$ cat config.mk
export PLATFORM = asap7
export DESIGN_NAME = mem_arbiter
export DESIGN_NICKNAME = d
export VERILOG_FILES = /design/src/rtl/mem_arb_pkg.sv /design/src/rtl/mem_tag_fifo.sv /design/src/rtl/mem_arbiter.sv
export SDC_FILE = /design/constraint.sdc
export NUM_CORES = 1
export LEC_CHECK = 0
export BUFFER_PORTS_ARGS = -buffer_cell BUFx2_ASAP7_75t_R
export CAP_MARGIN = 10
export CORE_AREA = 1 1 17.5 17.7
export CORNER = BC
export CTS_BUF_LIST = BUFx4_ASAP7_75t_R
export CTS_CLUSTER_DIAMETER = 5
export DETAILED_ROUTE_END_ITERATION = 7
export DIE_AREA = 0 0 18.5 18.7
export PLACE_DENSITY = 0.51
export SLEW_MARGIN = 20
export SYNTH_ARGS = -nofsm -noshare
export SYNTH_HDL_FRONTEND = slang
export SYNTH_SLANG_ARGS = --single-unit
export TNS_END_PERCENT = 50
$ cat constraint.sdc
# times in ps, capacitances in fF
create_clock -name clk -period 360 [get_ports clk]
set_clock_uncertainty 5 [all_clocks]
set_input_delay 54 -clock clk [delete_from_list [all_inputs] [get_ports clk]]
set_output_delay 54 -clock clk [all_outputs]
set_load 3 [all_outputs]
$ cat src/rtl/mem_arb_pkg.sv
// Shared types, default bus widths and the round-robin pick helper for the
// SDRAM request arbiter.
package mem_arb_pkg;

    localparam int unsigned MEM_ADDR_WIDTH = 24;
    localparam int unsigned MEM_DATA_WIDTH = 16;

    // rr_pick works on a fixed-width request vector; callers zero-extend.
    localparam int unsigned RR_MAX_REQ = 8;
    localparam int unsigned RR_IDX_W   = 3;

    typedef enum logic {
        IDLE  = 1'b0,
        GRANT = 1'b1
    } arb_state_e;

    // First requesting index at or after ptr, wrapping modulo num_req.
    function automatic logic [RR_IDX_W-1:0] rr_pick(
        input logic [RR_MAX_REQ-1:0] req,
        input int unsigned           num_req,
        input int unsigned           ptr
    );
        logic [RR_IDX_W-1:0] pick;
        logic                found;
        int unsigned         idx;
        pick  = '0;
        found = 1'b0;
        for (int unsigned i = 0; i < RR_MAX_REQ; i++) begin
            idx = ptr + i;
            if (idx >= num_req) begin
                idx = idx - num_req;
            end
            if (!found && (i < num_req) && req[RR_IDX_W'(idx)]) begin
                pick  = RR_IDX_W'(idx);
                found = 1'b1;
            end
        end
        return pick;
    endfunction

endpackage

$ cat src/rtl/mem_tag_fifo.sv
// In-order FIFO of requester tags for reads issued but not yet completed.
module mem_tag_fifo
    import mem_arb_pkg::*;
#(
    parameter int unsigned TAG_W = 2,
    parameter int unsigned DEPTH = 4
) (
    input  logic                      clk,
    input  logic                      rst,
    input  logic                      i_push,
    input  logic                      i_pop,
    input  logic [TAG_W-1:0]          i_tag,
    output logic [TAG_W-1:0]          o_tag,
    output logic                      o_full,
    output logic                      o_empty,
    output logic [$clog2(DEPTH):0]    o_count
);

    localparam int unsigned PTR_W = $clog2(DEPTH);

    logic [TAG_W-1:0] r_mem [DEPTH];
    logic [PTR_W:0]   r_wr_ptr;
    logic [PTR_W:0]   r_rd_ptr;
    logic             w_do_push;
    logic             w_do_pop;

    assign o_empty   = (r_wr_ptr == r_rd_ptr);
    assign o_full    = (r_wr_ptr[PTR_W] != r_rd_ptr[PTR_W]) &&
                       (r_wr_ptr[PTR_W-1:0] == r_rd_ptr[PTR_W-1:0]);
    assign o_count   = r_wr_ptr - r_rd_ptr;
    assign o_tag     = r_mem[r_rd_ptr[PTR_W-1:0]];

    // A push while full is only legal when the head leaves the same cycle.
    assign w_do_push = i_push && (!o_full || i_pop);
    assign w_do_pop  = i_pop && !o_empty;

    always_ff @(posedge clk) begin
        if (rst) begin
            r_wr_ptr <= '0;
            r_rd_ptr <= '0;
        end else begin
            if (w_do_push) begin
                r_wr_ptr <= r_wr_ptr + 1'b1;
            end
            if (w_do_pop) begin
                r_rd_ptr <= r_rd_ptr + 1'b1;
            end
        end
    end

    always_ff @(posedge clk) begin
        if (w_do_push) begin
            r_mem[r_wr_ptr[PTR_W-1:0]] <= i_tag;
        end
    end

endmodule

$ cat src/rtl/mem_arbiter.sv
// Round-robin arbiter sharing the mem_cntrl command port between requesters,
// with bounded bursts per grant and in-order routing of read completions.
module mem_arbiter
    import mem_arb_pkg::*;
#(
    parameter int unsigned NUM_REQ         = 3,
    parameter int unsigned ADDR_WIDTH      = MEM_ADDR_WIDTH,
    parameter int unsigned DATA_WIDTH      = MEM_DATA_WIDTH,
    parameter int unsigned BURST_MAX       = 16,
    parameter int unsigned MAX_OUTSTANDING = 4
) (
    input  logic                          clk,
    input  logic                          rst,
    input  logic [NUM_REQ*ADDR_WIDTH-1:0] req_addr,
    input  logic [NUM_REQ*DATA_WIDTH-1:0] req_data,
    input  logic [NUM_REQ-1:0]            req_r_en,
    input  logic [NUM_REQ-1:0]            req_w_en,
    output logic [NUM_REQ-1:0]            req_rdy,
    output logic [NUM_REQ-1:0]            req_cplt,
    output logic [DATA_WIDTH-1:0]         rd_data,
    output logic [ADDR_WIDTH-1:0]         mem_addr,
    output logic [DATA_WIDTH-1:0]         mem_data_in,
    output logic                          mem_r_en,
    output logic                          mem_w_en,
    input  logic [DATA_WIDTH-1:0]         mem_data_out,
    input  logic                          mem_rdy,
    input  logic                          mem_cplt,
    output logic                          err
);

    localparam int unsigned TAG_W  = $clog2(NUM_REQ);
    localparam int unsigned BCNT_W = $clog2(BURST_MAX + 1);
    localparam int unsigned CNT_W  = $clog2(MAX_OUTSTANDING) + 1;

    arb_state_e              r_state;
    logic [TAG_W-1:0]        r_grant;
    logic [TAG_W-1:0]        r_rr_ptr;
    logic [BCNT_W-1:0]       r_burst_cnt;
    logic                    r_err;
    logic [ADDR_WIDTH-1:0]   r_mem_addr;
    logic [DATA_WIDTH-1:0]   r_mem_data;
    logic                    r_mem_r_en;
    logic                    r_mem_w_en;

    logic [NUM_REQ-1:0]      w_req_vec;
    logic [TAG_W-1:0]        w_pick;
    logic [TAG_W-1:0]        w_sel;
    logic [ADDR_WIDTH-1:0]   w_sel_addr;
    logic [DATA_WIDTH-1:0]   w_sel_data;
    logic                    w_sel_w;
    logic                    w_sel_r;
    logic                    w_cmd_active;
    logic                    w_accept;
    logic                    w_push;
    logic                    w_pop;
    logic                    w_drop;
    logic                    w_burst_done;
    logic [TAG_W-1:0]        w_rr_next;
    logic [TAG_W-1:0]        w_head;
    logic                    w_fifo_full;
    logic                    w_fifo_empty;
    logic [CNT_W-1:0]        w_fifo_cnt;
    logic [CNT_W-1:0]        w_fifo_cnt_nxt;
    logic                    w_rd_room;

    assign w_req_vec  = req_r_en | req_w_en;
    assign w_pick     = TAG_W'(rr_pick(RR_MAX_REQ'(w_req_vec), NUM_REQ, 32'(r_rr_ptr)));

    // Source of the next registered command: the new winner in IDLE, else the holder.
    assign w_sel      = (r_state == IDLE) ? w_pick : r_grant;
    assign w_sel_addr = req_addr[32'(w_sel)*ADDR_WIDTH +: ADDR_WIDTH];
    assign w_sel_data = req_data[32'(w_sel)*DATA_WIDTH +: DATA_WIDTH];
    assign w_sel_w    = req_w_en[w_sel];
    assign w_sel_r    = req_r_en[w_sel] && !w_sel_w;

    assign w_cmd_active = r_mem_r_en || r_mem_w_en;
    assign w_accept     = mem_rdy && w_cmd_active;
    assign w_push       = w_accept && r_mem_r_en;
    assign w_pop        = mem_cplt && !w_fifo_empty;

    assign w_drop       = !(req_r_en[r_grant] || req_w_en[r_grant]);
    assign w_burst_done = w_accept && (r_burst_cnt == BCNT_W'(BURST_MAX - 1));
    assign w_rr_next    = (r_grant == TAG_W'(NUM_REQ - 1)) ? '0 : r_grant + 1'b1;

    // Look ahead to next-cycle occupancy so a registered read never overfills the FIFO.
    assign w_fifo_cnt_nxt = w_fifo_cnt + CNT_W'(w_push) - CNT_W'(w_pop);
    assign w_rd_room      = (w_fifo_cnt_nxt < CNT_W'(MAX_OUTSTANDING));

    assign req_rdy     = w_accept ? (NUM_REQ'(1) << r_grant) : '0;
    assign req_cplt    = w_pop ? (NUM_REQ'(1) << w_head) : '0;
    assign rd_data     = mem_data_out;
    assign mem_addr    = r_mem_addr;
    assign mem_data_in = r_mem_data;
    assign mem_r_en    = r_mem_r_en;
    assign mem_w_en    = r_mem_w_en;
    assign err         = r_err;

    mem_tag_fifo #(
        .TAG_W (TAG_W),
        .DEPTH (MAX_OUTSTANDING)
    ) u_tag_fifo (
        .clk     (clk),
        .rst     (rst),
        .i_push  (w_push),
        .i_pop   (w_pop),
        .i_tag   (r_grant),
        .o_tag   (w_head),
        .o_full  (w_fifo_full),
        .o_empty (w_fifo_empty),
        .o_count (w_fifo_cnt)
    );

    always_ff @(posedge clk) begin
        if (rst) begin
            r_state     <= IDLE;
            r_grant     <= '0;
            r_rr_ptr    <= '0;
            r_burst_cnt <= '0;
            r_err       <= 1'b0;
            r_mem_addr  <= '0;
            r_mem_data  <= '0;
            r_mem_r_en  <= 1'b0;
            r_mem_w_en  <= 1'b0;
        end else begin
            if ((mem_cplt && w_fifo_empty) || (mem_rdy && !w_cmd_active) ||
                (w_push && w_fifo_full && !w_pop)) begin
                r_err <= 1'b1;
            end
            case (r_state)
                IDLE: begin
                    r_mem_r_en <= 1'b0;
                    r_mem_w_en <= 1'b0;
                    if (|w_req_vec) begin
                        r_state    <= GRANT;
                        r_grant    <= w_pick;
                        r_mem_addr <= w_sel_addr;
                        r_mem_data <= w_sel_data;
                        r_mem_w_en <= w_sel_w;
                        r_mem_r_en <= w_sel_r && w_rd_room;
                    end
                end
                GRANT: begin
                    if (w_accept) begin
                        r_burst_cnt <= r_burst_cnt + 1'b1;
                    end
                    if (w_drop || w_burst_done) begin
                        r_state     <= IDLE;
                        r_mem_r_en  <= 1'b0;
                        r_mem_w_en  <= 1'b0;
                        r_rr_ptr    <= w_rr_next;
                        r_burst_cnt <= '0;
                    end else begin
                        r_mem_addr <= w_sel_addr;
                        r_mem_data <= w_sel_data;
                        r_mem_w_en <= w_sel_w;
                        r_mem_r_en <= w_sel_r && w_rd_room;
                    end
                end
                default: begin
                    r_state    <= IDLE;
                    r_mem_r_en <= 1'b0;
                    r_mem_w_en <= 1'b0;
                end
            endcase
        end
    end

endmodule

==> results.toml <==
[status]
outcome = "finished clean"

[sta]
timing_max_transition_violations_final = 0
post-route-min-period_ps = 296.1
whs_ps = 26.61
report.final.setup_viol = 0
timing_worst_slew_pin_value_ps = 119.9
max-slew-margin-rel = 0.6254
clock.fmax_mhz = 3378
min_period_over_period = 0.8224
timing.setup.tns_ps = 0
unrepaired_setup_endpoints_after_global_routing = "false"
finalHoldViolCount = 0

[floorplanning]
chipWidth_um = 18.50
floorplan.initialDensity = 0.2945
chip_height_um = 18.70
boundaryPins = 211
floorplan.core_area_um2 = 271.3
cell_row_count = 61
die_area_um2 = 346.0

[worst_setup_path]
worst-endpoint-required_ps = 396
cp.arrival_ps = 332
reg2reg_to = "mem_r_en"
critical-path-max-stage-delay_ps = 57
crit_path_top_delay_cell = "DFFHQNx1"
critical_path_class = "reg -> reg"
reg2regPathDepth = 10
crit_path_max_fanout = 6
r2r_setup_slack_ps = 64
path_cells = "XNOR2x2 -> AO31x2 -> INVx1 -> FAx1 -> FAx1 -> INVx1 -> AND4x1 -> XNOR2x2 -> AND4x1 -> AND4x1"
r2r_start = "u_tag_fifo.r_wr_ptr[0]"
setup.worst_path.end_class = "register"
critical_path.startpoint_type = "register"
crit_top_cell = "AND4x1"

[route]
finalWirelength_mm = 2.271
number_of_routed_nets_with_antenna_violations = 0
wl_per_cell_um = 2.523
avgViaCountPerCell = 7.519
detail_route.iter0.violations = 206
drc = 0
firstDrtPassIters = 4
vias = 6767

[clocking]
tritoncts = "built"
clk_pin_slew_worst_paths_ps = 17
cts.hold.buffers_added = 0
worst_skew_pair.late_latency_ps = 48
cts_made_buffers = 9
cts_root_buffer = "BUFx4"
cts_htree_levels = 3
post_cts_setup_buffers = 0
cts_sinks = 69
postCtsResizedCells = 0
max-clock-path-buffers = 2

[final_layout]
num-nets-final = 922
final.fill_count = 1361
area.sequential_um2 = 20.12
multi_input_area_um2 = 50.80
post_route_cells_drive_above_1_share = 0.6131
stdcell_count = 900
final_core_util = 0.3446
area_delta_synth_final_pct = 17.03
antenna_cells_inserted = 0

[run]
timing.max_cap.violations = 0

[worst_hold_path]
start_point_of_the_worst_hold_path = "req_w_en[1]"
hold-path-endpoint = "mem_r_en"
hold_depth = 3
worst_hold_path_type = "in -> reg"

[placed_design]
place.gp.congestion = 0.5430
io_buffers = 178
placed_cells = 885
detailed_place_hpwl_mm = 1.603

[synth]
synth-warning-count = 1
dominantRegCellSynth = "DFFHQNx1"
yosys.cell_types.count = 38
syn_area_um2 = 79.88
synthesis.area_per_instance_um2 = 0.1237
synth_largest_area_cell = "DFFHQNx1"
yosys-top-cells-count = "BUFx2, DFFHQNx1, INVx1, NAND2x1, AND2x2"
synth_top_area_share = 0.2519
postSynth.asyncResetShare = 0
synth.area.top_cells = "DFFHQNx1, OA31x2, OA33x2"
synth-seq-cells = 69
synth_seq_area_share = 0.2519
synthesis.nets = 794
mapped_cells = 646

[power_and_ir_drop]
irDropWorstVdd_mv = 3.458
total_leakage_power_nw = 56.82
power_density_nw_per_um2 = 10750

[grt]
global_route.usage.total = 0.07766
number_of_global_route_vias_before_repair = 6347
global_route.overflow_total = 0
grt_first_pass_wirelength_mm = 3.392
largest_net_degree_at_the_start_of_global_routing = 47
## registers in the layout, summed over array words and instances (netlist names), named ones only
register,flops
mem_addr,24
mem_data_in,16
u_tag_fifo.r_mem,8
r_burst_cnt,5
u_tag_fifo.r_rd_ptr,3
u_tag_fifo.r_wr_ptr,3
r_grant,2
r_rr_ptr,2
err,1
mem_r_en,1
mem_w_en,1
r_state,1
## worst max-delay path: cells and delay by family (launching register included)
kind	cells	cell delay [ps]
AO/OA/AOI/OAI	1	18
buffers and inverters	2	26
XOR/XNOR	2	56
flip-flops	1	57
adder cells (fa/ha/maj)	2	57
AND/OR/NAND/NOR	3	68
## report_power, final
group	leakage (nW)	internal (mW)	switching, mW
clock	1.05	0.0787	0.111
combinational	44.9	0.222	0.212
sequential	10.9	0.350	0.0323
total	56.8	0.650	0.355
## how the worst max path moves through the flow
stage	start	end	slack [ps]
detailed placement	u_tag_fifo.r_wr_ptr[0]	mem_r_en	59
floorplan	u_tag_fifo.r_wr_ptr[0]	mem_r_en	70
CTS	u_tag_fifo.r_wr_ptr[0]	mem_r_en	63
finish	u_tag_fifo.r_wr_ptr[0]	mem_r_en	64
global placement	u_tag_fifo.r_wr_ptr[0]	mem_r_en	61
global route	u_tag_fifo.r_wr_ptr[0]	mem_r_en	53
## layout by cell type, fill, tap and decap left out, types with 4 or more instances in the layout
master    Yosys  final
NAND2x1      57     57
OR3x1        52     52
AND4x1        4      4
OR4x1         4      4
INVx1        65     65
OA33x2       40     40
XNOR2x2       6      6
OR2x2         5      5
OA31x2       46     46
AO21x1        7      7
AND3x1       15     15
DFFHQNx1     69     69
AND2x2       56     56
OA21x2       55     55
OA211x2      47     47
BUFx6f        4      4
AOI21x1       5      5
NOR2x1        9      9
BUFx2        69    178
BUFx4         0     11
BUFx3         3     12
## cell type report
type	count	area share
Inverter	67	0.03182
Sequential cell	69	0.2152
Multi-Input combinational cell	433	0.5434
Tap cell	122	0.03805
Timing Repair Buffer	194	0.1563
Clock inverter	4	0.003275
Clock buffer	11	0.01201
## logic make-up (layout without fill, tap and decap cells)
kind of cell | Yosys count | in the layout | share of synthesized area
DFF | 69 | 69 | 0.2519
buffers and inverters | 144 | 276 | 0.1122
xor gates and xnor gates | 9 | 9 | 0.01807
and+or+nand+nor | 212 | 212 | 0.2402
AOI/OAI and AO/OA | 210 | 210 | 0.3725
adders and majority gates | 2 | 2 | 0.005110
## through the flow
step / setup WS [ps] / area [um2] / total power [mW]
global route: 53.32 / 93.49 / 1.040
CTS: 62.78 / 93.49 / 1.011
global placement: 61.42 / 92.06 / 0.8266
finish: 63.94 / 93.49 / 1.005
floorplan: 69.84 / 79.88 / 0.7396
detailed placement: 58.64 / 92.06 / 0.8269
## per-layer routing
| layer | wire (um) | global-route usage | vias to the layer above |
|---|---|---|---|
| M7 | 0 | 0 | - |
| M1 | - | - | 2575 |
| M5 | 133 | 0.02982 | 2 |
| M3 | 993 | 0.1410 | 483 |
| M4 | 247 | 0.03600 | 135 |
| M6 | 0 | 0.0001781 | 0 |
| M2 | 896 | 0.1757 | 3572 |
Note: power is estimated with default switching activity, not from simulation.
